==> src/rtl/mips_mem_pkg.sv <==
// rtl/mips_mem_pkg.sv - shared types and constants for the unified memory arbiter
package mips_mem_pkg;

   typedef enum logic [1:0] {
      IDLE,
      BUSY_IF,
      BUSY_DM
   } arb_state_t;

   // Returned on a watchdog abort; decodes as a MIPS NOP on the fetch side.
   localparam logic [31:0] DEFAULT_ERR_DATA = 32'h0000_0000;

   typedef struct packed {
      logic        we;
      logic [31:0] addr;
      logic [31:0] wdata;
   } mem_op_t;

endpackage

==> src/rtl/mem_arbiter.sv <==
// rtl/mem_arbiter.sv - fetch/data arbiter for one unified memory with watchdog and fetch anti-starvation
module mem_arbiter
   import mips_mem_pkg::*;
#(
   parameter int unsigned MAX_STARVE = 4,
   parameter int unsigned TIMEOUT    = 16,
   parameter logic [31:0] ERR_DATA   = DEFAULT_ERR_DATA
) (
   input  logic        clk,
   input  logic        rst,
   input  logic        if_req,
   input  logic [31:0] if_addr,
   output logic [31:0] if_rdata,
   output logic        if_ack,
   input  logic        dm_req,
   input  logic        dm_we,
   input  logic [31:0] dm_addr,
   input  logic [31:0] dm_wdata,
   output logic [31:0] dm_rdata,
   output logic        dm_ack,
   output logic        mem_req,
   output logic        mem_we,
   output logic [31:0] mem_addr,
   output logic [31:0] mem_wdata,
   input  logic [31:0] mem_rdata,
   input  logic        mem_ack,
   output logic        hold_pc,
   output logic        hold_if,
   output logic        dm_stall,
   output logic        bus_err
);

   localparam logic [3:0] STARVE_MAX = 4'(MAX_STARVE);
   localparam logic [7:0] WD_LAST    = 8'(TIMEOUT - 1);

   arb_state_t  state, state_next;
   mem_op_t     op, op_next;
   logic        req_q, req_next;
   logic [3:0]  starve_cnt, starve_next;
   logic [7:0]  wd_cnt, wd_next;
   logic        bus_err_q, bus_err_next;
   logic        done;
   logic [31:0] done_data;

   always_ff @(posedge clk) begin
      if (rst) begin
         state      <= IDLE;
         op         <= '0;
         req_q      <= 1'b0;
         starve_cnt <= '0;
         wd_cnt     <= '0;
         bus_err_q  <= 1'b0;
      end else begin
         state      <= state_next;
         op         <= op_next;
         req_q      <= req_next;
         starve_cnt <= starve_next;
         wd_cnt     <= wd_next;
         bus_err_q  <= bus_err_next;
      end
   end

   always_comb begin
      state_next   = state;
      op_next      = op;
      req_next     = req_q;
      starve_next  = starve_cnt;
      wd_next      = wd_cnt;
      bus_err_next = bus_err_q;
      done         = 1'b0;
      done_data    = '0;
      case (state)
         IDLE: begin
            // Data wins ties until fetch has lost MAX_STARVE grants in a row;
            // that same guard keeps the counter from exceeding its limit.
            if (dm_req && (!if_req || starve_cnt < STARVE_MAX)) begin
               state_next = BUSY_DM;
               req_next   = 1'b1;
               op_next    = '{we: dm_we, addr: dm_addr, wdata: dm_wdata};
               if (if_req) begin
                  starve_next = starve_cnt + 4'd1;
               end
            end else if (if_req) begin
               state_next  = BUSY_IF;
               req_next    = 1'b1;
               op_next     = '{we: 1'b0, addr: if_addr, wdata: 32'h0};
               starve_next = '0;
            end
         end
         BUSY_IF, BUSY_DM: begin
            if (mem_ack) begin
               done      = 1'b1;
               done_data = mem_rdata;
            end else if (wd_cnt == WD_LAST) begin
               done         = 1'b1;
               done_data    = ERR_DATA;
               bus_err_next = 1'b1;
            end else begin
               wd_next = wd_cnt + 8'd1;
            end
            if (done) begin
               state_next = IDLE;
               req_next   = 1'b0;
               wd_next    = '0;
            end
         end
         default: state_next = IDLE;
      endcase
   end

   // A reset arriving mid-transaction abandons it without acknowledging the owner.
   assign if_ack   = done & ~rst & (state == BUSY_IF);
   assign dm_ack   = done & ~rst & (state == BUSY_DM);
   assign if_rdata = if_ack ? done_data : 32'h0;
   assign dm_rdata = dm_ack ? done_data : 32'h0;

   assign mem_req   = req_q;
   assign mem_we    = op.we;
   assign mem_addr  = op.addr;
   assign mem_wdata = op.wdata;

   assign hold_pc  = if_req & ~if_ack;
   assign hold_if  = if_req & ~if_ack;
   assign dm_stall = dm_req & ~dm_ack;
   assign bus_err  = bus_err_q;

endmodule

==> config.mk <==
export PLATFORM = ihp-sg13g2
export DESIGN_NAME = mem_arbiter
export DESIGN_NICKNAME = d
export VERILOG_FILES = /design/src/rtl/mips_mem_pkg.sv /design/src/rtl/mem_arbiter.sv
export SDC_FILE = /design/constraint.sdc
export NUM_CORES = 1
export LEC_CHECK = 0
export BUFFER_PORTS_ARGS = -buffer_cell sg13g2_buf_2
export CAP_MARGIN = 20
export CELL_PAD_IN_SITES_DETAIL_PLACEMENT = 1
export CELL_PAD_IN_SITES_GLOBAL_PLACEMENT = 1
export CORE_MARGIN = 24
export CORE_UTILIZATION = 38
export CTS_BUF_LIST = sg13g2_buf_16
export DETAILED_ROUTE_END_ITERATION = 6
export MAX_ROUTING_LAYER = Metal4
export PLACE_DENSITY_LB_ADDON = 0.1
export SKIP_LAST_GASP = 1
export SLEW_MARGIN = 20
export SYNTH_ARGS = -nofsm -noshare
export SYNTH_HDL_FRONTEND = slang
export SYNTH_SLANG_ARGS = --single-unit
==> constraint.sdc <==
create_clock -name clk -period 2.2 [get_ports clk]
set_input_delay 0.44 -clock clk [delete_from_list [all_inputs] [get_ports clk]]
set_output_delay 0.44 -clock clk [all_outputs]
set_load 0.03 [all_outputs]
After elaboration in Yosys (flattened, before gate mapping)
Index checks and enable logic that the tools add are counted.
{ "op_classes": {"mux": 24, "multipliers": 0, "reduce_logical": 13, "n_eq_ne": 7, "order_cmp": 1, "addsub": 2, "bitwise_logic": 9, "shifts": 0, "n_div": 0} }
{ "op_table": {"columns": ["cell", "n"], "rows": [
  ["$mux 65", 2],
  ["$mux 32", 4],
  ["$mux 8", 3],
  ["$mux 4", 3],
  ["$reduce_and 3->1", 3],
  ["$add 8x1->8 const B", 1],
  ["$eq 8x4->1 const B", 1],
  ["$mux 1", 7],
  ["$mux 2", 3],
  ["$reduce_and 2->1", 3],
  ["$and 1x1->1", 5],
  ["$add 4x1->4 const B", 1],
  ["$lt 4x3->1 const B", 1],
  ["$ne 2x1->1 const B", 2],
  ["$not 1->1", 4],
  ["$pmux 2 s2", 1],
  ["$reduce_bool 2->1", 2],
  ["$ne 3x3->1 const B", 1],
  ["$eq 2x1->1 const B", 1],
  ["$eq 2x2->1 const B", 1],
  ["$logic_not 2->1", 1],
  ["$ne 2x2->1 const B", 1],
  ["$pmux 1 s2", 1],
  ["$reduce_or 2->1", 1],
  ["3 further kinds", 3]
]} }
{ "word_totals": {"inputBits": 134, "latchBits": 0, "out_inout_bits": 136, "word_cells": 64, "romBits": 0, "n_memories": 0, "reg_bits": 81, "ram_bits": 0} }

Logic depth before layout (Yosys ltp)
Gate-level depths: netlist of the first run.
{ "logic_depth": {"depth_word": 9, "depth_mapped": 9, "mapped_depth_nobuf": 4} }

Least setup slack after synthesis of the first run
OpenSTA, ideal clock, no wires.
{ "synth_path": {"kind": "input -> output", "from": "in mem_ack", "to": "out hold_pc", "stages": 7, "slack_ns": 0.550, "arrival_ns": 1.210, "t_required_ns": 1.760, "cell_sequence": "buf_4 a21o_2 buf_8 nand2b_1 buf_2 and2_1 buf_1"} }
{ "synth_via": {"elab_chain_cells": 7} }
{ "synth_rtl": {"columns": ["item", "line_no", "source"], "rows": [
  ["start, declared", "mem_arbiter.sv:26", "input logic mem_ack,"],
  ["$mux 1", "mem_arbiter.sv:91", "if (mem_ack) begin"],
  ["$mux 1 (2 in series)", "mem_arbiter.sv:72", "case (state)"],
  ["$and 1x1->1 (2 in series)", "mem_arbiter.sv:112", "assign if_ack = done & ~rst & (state == BUSY_IF);"],
  ["$not 1->1", null, null],
  ["$and 1x1->1", null, null],
  ["end, declared", "mem_arbiter.sv:27", "output logic hold_pc,"]
]} }
No other way between the ends. The select of a mux whose other input is x is not followed.

Worst setup path after layout of the first run
{ "layout_path": {"from": "reg wd_cnt[0]", "to": "out if_rdata[15]"} }
{ "layout_via": {"elab_chain_cells": 8} }
{ "layout_rtl": {"columns": ["item", "line_no", "source"], "rows": [
  ["start, declared", "mem_arbiter.sv:40", "logic [7:0] wd_cnt, wd_next;"],
  ["start signal, assigned", "mem_arbiter.sv:58", "wd_cnt <= wd_next;"],
  ["$eq 8x4->1", "mem_arbiter.sv:94", "end else if (wd_cnt == WD_LAST) begin"],
  ["$mux 1", "mem_arbiter.sv:94", null],
  ["$mux 1", "mem_arbiter.sv:91", null],
  ["$mux 1 (2 in series)", "mem_arbiter.sv:72", null],
  ["$and 1x1->1 (2 in series)", "mem_arbiter.sv:112", null],
  ["$mux 32", "mem_arbiter.sv:114", "assign if_rdata = if_ack ? done_data : 32'h0;"],
  ["end, declared", "mem_arbiter.sv:13", "output logic [31:0] if_rdata,"]
]} }
No other way between the ends. The select of a mux whose other input is x is not followed.

==> impl_metrics.csv, run 1 <==
group,metric,value,unit
run_status,status,"complete, but fails checks",
run_status,violations,"max-fanout violations",
grt,grt_overflow_total,0,
worst_setup_path,worst_ep_required_time,1760,ps
die,die_height,198,um
synth,synthTopCellsByCount,"a21oi_1 (110), dfrbpq_1 (81), nand2_1 (73), nor2_1 (44), o21ai_1 (43)",
route,drtIter0Drc,218,
worst_hold_path,min_from,"bus_err",
worst_setup_path,worst_r2r_startpoint,"starve_cnt[2]",
layout,ff_latch_area,0.00397,sq mm
synth,netlist_area,0.00858,sq mm
worst_hold_path,hold_class,"flip-flop to flip-flop",
cts,cts-root-buf,"buf_16",
synth,synth_cell_types,32,
timing,drv_slew,0,
worst_hold_path,hold_depth,2,
route,wirelength,27100,um
place,numPortBuffers,269,
route,drtPass1Iterations,4,
route,num_vias,4941,
grt,grt_max_degree,17,
grt,grt_pass1_wl,39500,um
cts,postCtsSetupRepairBufs,0,
layout,nFillCells,1607,
cts,cts_max_path_buffers,2,
place,placed_cell_area,0.0113,sq mm
die,initial_core_util,38.7,%
layout,multi_input_area,0.00370,sq mm
worst_setup_path,ff2ff_setup_slack,660,ps
worst_setup_path,arrival,1620,ps
timing,fin_crit,2060,ps
run,drv_cap,0,
route,wl_metal2,14700,um
worst_hold_path,min_to,"bus_err",
synth,ys_ff_latch,81,
synth,ys_seq_area_share,46.3,%
route,wl_metal4,178,um
cts,cts.sinks,81,
timing,skew,13.3,ps
layout,drive_gt1_share,34.6,%
grt,antenna_found_initial,0,
synth,yosys.area.top_type_share,46.3,%
cts,tritoncts,"built",
synth,postSynthCellCount,554,
timing,max_slew_margin,85.5,%
worst_setup_path,worstRegToRegCells,8,
die,rows,39,
grt,grt_usage,12.5,%
worst_setup_path,worstPathMaxFanout,8,
cts,hold_buffers,0,
timing,tightestPinTransition,364,ps
worst_setup_path,r2r_end,"mem_addr[17]",
die,well_tap_count,0,
route,drt-vias-per-instance,5.23,
power_and_ir_drop,power_density,359,mW/mm^2
place,post-place-ws,294,ps
synth,yosysMostFrequentCell,"a21oi_1",
synth,yosys.area.top_type,"dfrbpq_1",
synth,synthFlopType,"dfrbpq_1",
cts,numCtsBuffers,17,
grt,grt_pass1_vias,5371,
timing,rsz0062_at_grt,"no",
timing,fmax,485,MHz
route,metal3_length,12200,um
die,die_w,198,um
timing,hold_viol,0,
cts,clk_pin_slew_worst_paths,20,ps
worst_setup_path,start_kind,"flip-flop",
layout,fin_nets,1066,
place,place_hpwl,23100,um
power_and_ir_drop,ir_drop,0.00646,V
synth,synth_warnings,1,
timing,setup_viol,0,
place,place.gp.congestion,0.806,
timing,setup_ws,139,ps
die,core-area,0.0221,sq mm
cts,clock_latency,220,ps
synth,synthTopCellsByArea,"dfrbpq_1 (46%), a21oi_1 (12%), nand2_1 (6.2%)",
die,io_pins,270,
route,drc,0,
route,wl_per_cell,28.6,um
layout,area_delta_synth_final,41.8,%
layout,antenna_cells,0,
timing,tns,0,ps
power_and_ir_drop,p_leak,599,nW
route,ant_nets,0,
cts,htreeDepth,4,
timing,fin_crit_sh,93.7,%
worst_setup_path,cp-end-kind,"primary output",
timing,drv_fanout,1,
layout,final_area,0.0122,sq mm
power_and_ir_drop,p_total,4.37,mW
synth,postSynthAreaPerCell,15.5,sq um
cts,cts_resized,0,
worst_setup_path,critPathKind,"flip-flop to primary output",
die,die_area,0.0393,sq mm
[placed cells by master (no fill, tap or decap), drive strengths merged, types with 4 or more instances in the layout]
cell,count
nand3,37
a21oi,110
and3,37
inv,25
buf,357
o21ai,43
nand2,73
nor2,74
and2,4
nand4,5
dfrbpq,81
tiehi,81
[metal layers]
layer,share of wire [%],GRT usage [%],vias up
Metal3,45,14.5,33
Metal2,54,22.3,2268
Metal4,0.66,0,0
Metal5,0,-,-
Metal1,-,-,2640
[registers in the layout, summed over array words and instances, names as in the netlist]
signal	cells
state	2
starve_cnt	4
mem_we	1
mem_req	1
mem_addr	32
wd_cnt	8
mem_wdata	32
bus_err	1
[kinds of logic after synthesis]
| kind of cell | after synthesis | synth area share [%] |
|---|---|---|
| buffers and inverters | 71 | 10.5 |
| AND/OR/NAND/NOR | 241 | 25.8 |
| flip-flops | 81 | 46.3 |
| multiplexers | 1 | 0.212 |
| other | 1 | 0.0846 |
| XOR/XNOR | 2 | 0.338 |
| AO/OA/AOI/OAI | 157 | 16.8 |
[worst max path at each step]
| stage | from | endpoint | slack, ps | cells past startpoint |
|---|---|---|---|---|
| global placement | wd_cnt[4] | dm_rdata[8] | 390 | 7 |
| floorplan | mem_ack | hold_pc | 550 | 7 |
| CTS | wd_cnt[0] | dm_rdata[23] | 130 | 7 |
| finish | wd_cnt[0] | if_rdata[15] | 140 | 7 |
| global route | wd_cnt[0] | dm_rdata[0] | 4 | 6 |
| detailed placement | rst | if_rdata[15] | 290 | 8 |
[worst max-delay path, cell delays in order (launching register included)]
cell and delay (ps):
dfrbpq_1 240, and4_1 240, a21o_2 170, nand2b_1 170, buf_1 170, buf_1 160
nor2_1 110, buf_2 150
[cell type report]
type | count | share of cell area [%]
flip-flops and latches | 81 | 32.6
inverters | 10 | 0.448
multi-input cells | 401 | 30.4
tie cells | 81 | 4.83
clock inverters | 15 | 0.671
repair buffers | 340 | 24.7
clock buffers | 17 | 6.34
[stage by stage]
step | utilization, % | hold slack (ps) | cells
final | 54.9 | 298 | 945
after floorplan | - | 282 | 634
after detailed placement | 51.1 | 292 | 913
after global routing | 54.9 | 315 | 945
after global placement | 51.1 | 287 | 913
after CTS | 54.9 | 303 | 945
[report_power, final]
group	internal, mW	switching, mW	total (mW)
Combinational	0.206	0.368	0.573
Clock	1.13	0.492	1.63
Sequential	2.13	0.0394	2.17
Total	3.47	0.899	4.37
(Power assumes the default switching activity.)
==> inputs of run 2 (changes only) <==
ABC_AREA = 1   (was unset)
CORE_UTILIZATION = 39   (was 38)
==> run 2 against run 1 <==
Effect of this change:
- routed wire length rose by 3.9%
- the run still ends with max-fanout violations unresolved
- synthesized cell count increased by 11%
- largest power group unchanged
- critical path depth increased by 2
- clock skew is 8.0 ps lower
- register-to-register slack improved by 20 ps
- highest routed layer unchanged
- via count grew 1.7%
==> impl_metrics.csv, run 2 <==
group,metric,value,unit
timing,setup_viol,0,
grt,grt_max_degree,17,
timing,fin_crit,2050,ps
worst_hold_path,hold_class,"flip-flop to flip-flop",
route,wl_per_cell,27.6,um
route,drtPass1Iterations,4,
worst_setup_path,startpoint,"wd_cnt[0]",
layout,final_cell_mix,"buf_2 (279), nand2_1 (114), inv_1 (100)",
synth,ys_seq_area_share,44.0,%
synth,synth_compound_area_share,11.5,%
route,drc,0,
route,ant_nets,0,
power_and_ir_drop,power_density,348,mW/mm^2
cts,clk_pin_slew_worst_paths,20,ps
timing,fin_crit_sh,93.0,%
timing,drv_fanout,1,
worst_setup_path,crit_top_cell,"nand2_2",
layout,drive_gt1_share,36.9,%
route,drtIter0Drc,239,
synth,synthTopCellsByArea,"dfrbpq_1 (44%), nor3_2 (11%), nand2_1 (9.2%)",
synth,synth_warnings,1,
timing,drv_slew,0,
cts,cts-root-buf,"buf_16",
route,num_vias,5026,
die,die_w,200,um
die,core-area,0.0224,sq mm
grt,grt_pass1_vias,5439,
cts,cts_resized,0,
worst_setup_path,cpPeakStageDelay,200,ps
synth,synth_comb_area_leader,"simple AND/OR/NAND/NOR gates",
die,die_area,0.0400,sq mm
worst_setup_path,cp_cell_sequence,"nand2_2, nor3_2, nand2_2, nand2_2, nand4_1, buf_1, buf_1, nor3_2, buf_2",
place,place.gp.congestion,0.769,
route,wirelength,28100,um
timing,tns,0,ps
layout,multi_input_area,0.00387,sq mm
route,drt-vias-per-instance,4.93,
layout,mostFrequentLayoutCell,"buf_2",
layout,ff_latch_area,0.00397,sq mm
grt,grt_usage,12.7,%
power_and_ir_drop,p_leak,561,nW
run_status,violations,"max-fanout violations",
timing,fmax,489,MHz
layout,fin_nets,1141,
worst_setup_path,worst_ep_required_time,1760,ps
layout,area_delta_synth_final,42.2,%
timing,max_slew_margin,83.9,%
grt,antenna_found_initial,0,
synth,yosys.area.top_type_share,44.0,%
synth,synthXorXnorAreaFrac,0.322,%
die,initial_core_util,40.3,%
synth,ys_ff_latch,81,
cts,htreeDepth,4,
die,die_height,200,um
place,numPortBuffers,269,
grt,grt_overflow_total,0,
timing,whs,284,ps
power_and_ir_drop,ir_drop,0.00463,V
grt,grt_pass1_wl,40600,um
timing,tightestPinTransition,405,ps
synth,synth_simple_gate_area_share,31.1,%
cts,tritoncts,"built",
layout,antenna_cells,0,
place,place_hpwl,24600,um
die,well_tap_count,0,
cts,clock_latency,210,ps
cts,numCtsBuffers,17,
worst_setup_path,worstPathMaxFanout,8,
synth,synthFlopType,"dfrbpq_1",
worst_setup_path,start_kind,"flip-flop",
synth,synth_mux_area_share,0,%
timing,rsz0062_at_grt,"no",
synth,yosysMostFrequentCell,"nand2_1",
worst_setup_path,cp-end-kind,"primary output",
synth,synthTopCellsByCount,"nand2_1 (114), inv_1 (85), dfrbpq_1 (81), o21ai_1 (67), nor3_2 (61)",
worst_setup_path,worst_r2r_startpoint,"state[0]",
timing,setup_ws,154,ps
cts,postCtsSetupRepairBufs,0,
cts,cts_max_path_buffers,2,
worst_setup_path,cp_slowest_cell,"dfrbpq_1",
run_status,status,"complete, but fails checks",
timing,hold_viol,0,
cts,cts.sinks,81,
worst_hold_path,min_from,"bus_err",
cts,hold_buffers,0,
worst_setup_path,critPathKind,"flip-flop to primary output",
run,drv_cap,0,
synth,netlist_area,0.00902,sq mm
synth,yosys.area.top_type,"dfrbpq_1",
synth,synth_cell_types,24,
die,rows,39,
layout,nFillCells,1668,
synth,postSynthCellCount,613,
worst_setup_path,arrival,1610,ps
synth,postSynthAreaPerCell,14.7,sq um
place,post-place-ws,296,ps
timing,skew,5.33,ps
die,io_pins,270,
run 2: cell types whose count changed after synthesis, moves of 24 or more:
cell,change
a21oi_1,-67
nand3_1,-32
nand2b_1,+32
inv_1,+75
nor2b_1,+32
nand2_1,+41
nor2_1,-32
and3_1,-37
nor2_2,-26
nor3_2,+61
o21ai_1,+24
run 2: worst max-delay path, delay by kind of cell (launching register included):
family / cells / cell delay, ps
AND/OR/NAND/NOR: 6 / 650
buffers and inverters: 3 / 550
flip-flops: 1 / 200
run 2: final cells by class:
| class | count | share of cell area (%) |
|---|---|---|
| clock inverter | 15 | 0.637 |
| inverter | 87 | 3.72 |
| tie | 81 | 4.58 |
| sequential | 81 | 30.9 |
| clock buffer | 17 | 6.01 |
| multi-input combinational | 397 | 30.2 |
| timing repair buffer | 342 | 23.9 |
run 2: per-layer routing:
metal | track usage (%) | wire length, um | vias to the layer above
Metal5 | - | 0 | -
Metal4 | 0 | 200 | 0
Metal3 | 14.4 | 12800 | 44
Metal2 | 23.1 | 15100 | 2259
Metal1 | - | - | 2723
run 2: stage by stage:
stage          cell area [sq um]  instances  power, mW  utilization [%]
2_1_floorplan               9600        693       2.61                -
3_5_place_dp               12000        988       2.85             53.5
6_report                   12800       1020       4.47             57.3
3_3_place_gp               12000        988       2.83             53.5
5_1_grt                    12800       1020       4.63             57.3
4_1_cts                    12800       1020       4.51             57.3
run 2: cells by family (layout without fill, tap and decap cells):
logic type	Yosys count	count (layout)
simple gates	282	282
xor+xnor	2	2
buf+inv	134	461
other cells	1	81
compound gates	113	113
flops	81	81
run 2: path summary, 6_finish.rpt:
path	endpoint	slack, ps	cells after the start
worst min-delay path	bus_err	280	2
worst min register to register	bus_err	280	2
worst max-delay path	dm_rdata[1]	150	9
worst max register to register	mem_wdata[23]	680	8
run 2: report_power, final:
group          internal [mW]  switching (mW)  total [mW]
sequential              2.13          0.0379        2.17
combinational          0.272           0.397       0.670
clock                   1.13           0.494        1.63
==> inputs of run 3 (changes only) <==
RECOVER_POWER = 50   (was unset)
==> run 3 against run 2 <==
Effect of this change:
- the run still ends with max-fanout violations unresolved
- sequential share of layout area up 0.59 points
- register-to-register slack worse by 40 ps
- flip-flop and latch count unchanged
- global-route usage unchanged
- clock skew about the same
- clock power about the same
- final cell count unchanged
- fmax up 0.80%
- core utilization down 1.1 points
- sequential power about the same
- critical path type unchanged
- critical endpoint unchanged
==> impl_metrics.csv, run 3 (synthesis gave the netlist of run 2 again) <==
group,metric,value,unit
run_status,status,"complete, but fails checks",
run_status,violations,"max-fanout violations",
worst_hold_path,min_to,"starve_cnt[3]",
die,initial_core_util,40.3,%
timing,setup_viol,0,
grt,grt_util_metal2,23.1,%
grt,metal3_usage,14.4,%
place,numPortBuffers,269,
grt,grt_usage,12.7,%
timing,tightestPinTransition,238,ps
worst_hold_path,min_from,"starve_cnt[3]",
die,die_height,200,um
grt,grt_max_degree,17,
power_and_ir_drop,power_density,351,mW/mm^2
layout,antenna_cells,0,
cts,cts.sinks,81,
timing,skew,5.60,ps
timing,tns,0,ps
worst_hold_path,hold_depth,2,
worst_setup_path,cpPeakStageDelay,200,ps
worst_setup_path,worstPathMaxFanout,8,
die,die_w,200,um
grt,grt_busiest_layer,"Metal2",
layout,final_cell_mix,"buf_2 (206), buf_1 (136), nand2_1 (116)",
die,rows,39,
die,core-area,0.0224,sq mm
grt,grt_pass1_vias,5439,
run,drv_cap,0,
timing,rsz0062_at_grt,"no",
worst_setup_path,r2r_end,"mem_addr[25]",
worst_setup_path,worst_ep_required_time,1760,ps
cts,cts-root-buf,"buf_16",
worst_setup_path,cp_cell_sequence,"nand2_2, nor3_2, nand2_2, nand2_2, nand4_1, buf_1, buf_1, nor3_2, buf_2",
power_and_ir_drop,ir_drop,0.0110,V
cts,clk_pin_slew_worst_paths,20,ps
worst_setup_path,path_buf_inv,3,
worst_setup_path,cp-end-kind,"primary output",
grt,use_metal4,0,%
layout,area_delta_synth_final,39.5,%
route,num_vias,5037,
worst_setup_path,critPathKind,"flip-flop to primary output",
route,wirelength,28100,um
worst_setup_path,worstRegToRegCells,10,
cts,tritoncts,"built",
die,die_area,0.0400,sq mm
power_and_ir_drop,p_leak,568,nW
grt,grt_pass1_wl,40600,um
worst_setup_path,worst_r2r_startpoint,"starve_cnt[2]",
place,placed_cell_area,0.0120,sq mm
timing,fmax,493,MHz
cts,numCtsBuffers,17,
timing,drv_slew,0,
worst_setup_path,cp_num_cells,9,
layout,fin_nets,1141,
cts,htreeDepth,4,
layout,final_area,0.0126,sq mm
layout,final_util,56.3,%
route,drc,0,
grt,grt_overflow_total,0,
worst_hold_path,hold_class,"flip-flop to flip-flop",
timing,fin_crit_sh,92.3,%
place,place.gp.congestion,0.769,
power_and_ir_drop,p_total,4.42,mW
die,io_pins,270,
route,drtIter0Drc,225,
route,ant_nets,0,
worst_setup_path,cp_slowest_cell,"dfrbpq_1",
timing,max_slew_margin,90.5,%
timing,whs,278,ps
route,wl_per_cell,27.6,um
worst_setup_path,ff2ff_setup_slack,640,ps
cts,cts_max_path_buffers,2,
worst_setup_path,start_kind,"flip-flop",
timing,fin_crit,2030,ps
timing,drv_fanout,1,
timing,hold_viol,0,
cts,clock_latency,210,ps
place,place_hpwl,24600,um
worst_setup_path,cp_top_family,"simple AND/OR/NAND/NOR gates",
layout,mostFrequentLayoutCell,"buf_2",
worst_setup_path,crit_top_cell,"nand2_2",
grt,antenna_found_initial,0,
route,drt-vias-per-instance,4.94,
worst_setup_path,arrival,1590,ps
layout,drive_gt1_share,28.3,%
route,drtPass1Iterations,4,
die,well_tap_count,0,
[run 3: cell types whose count changed in the layout (fill, tap and decap cells not counted)]
| cell | change |
|---|---|
| inv_1 | +1 |
| nand2_1 | +2 |
| nand2_2 | -2 |
| buf_8 | -4 |
| buf_2 | -73 |
| a21oi_1 | +1 |
| a21oi_2 | -1 |
| buf_4 | -2 |
| buf_1 | +79 |
| nor2_1 | +4 |
| nor2_2 | -4 |
| inv_2 | -1 |
[run 3: cell type report]
type	instances	area (sq um)
Timing Repair Buffer	342	2860
Inverter	87	475
Clock inverter	15	81.6
Fill cell	1695	9780
Tie cell	81	588
Sequential cell	81	3970
Clock buffer	17	771
Multi-Input combinational cell	397	3840
[run 3: routing by layer]
layer	routed length (um)	part of all wire [%]
Metal2	14900	53
Metal3	12900	46
Metal4	260	0.92
Metal5	0	0
[run 3: stage by stage]
step           instances  setup slack (ps)
5_1_grt             1020              32.6
4_1_cts             1020              91.4
3_5_place_dp         988               296
3_3_place_gp         988               329
2_1_floorplan        693               330
6_report            1020               170
[run 3: worst max path at each step]
stage                         endpoint  startpoint  slack, ps
final                      dm_rdata[1]   wd_cnt[0]        170
after detailed placement  if_rdata[23]         rst        300
after global placement    dm_rdata[13]         rst        330
after floorplan                hold_pc         rst        330
after global routing       dm_rdata[1]   wd_cnt[0]         30
after CTS                 if_rdata[23]   wd_cnt[0]         90
[run 3: worst register-to-register path: cells and delay by family (launching register included)]
family          cells  stage delay, ps
compound gates      3             260
buf+inv             4             670
simple gates        3             330
flops               1             160
[run 3: power breakdown]
part           internal, mW  switching, mW
Combinational         0.231          0.392
Clock                  1.13          0.493
Sequential             2.13         0.0364
Total                  3.50          0.922
[run 3: timing repair]
action | CTS | global route
setup buffers | 0 | 0
hold buffers | 0 | 0
endpoints found under the setup margin | 0 | 19
gates resized for setup | 0 | 4
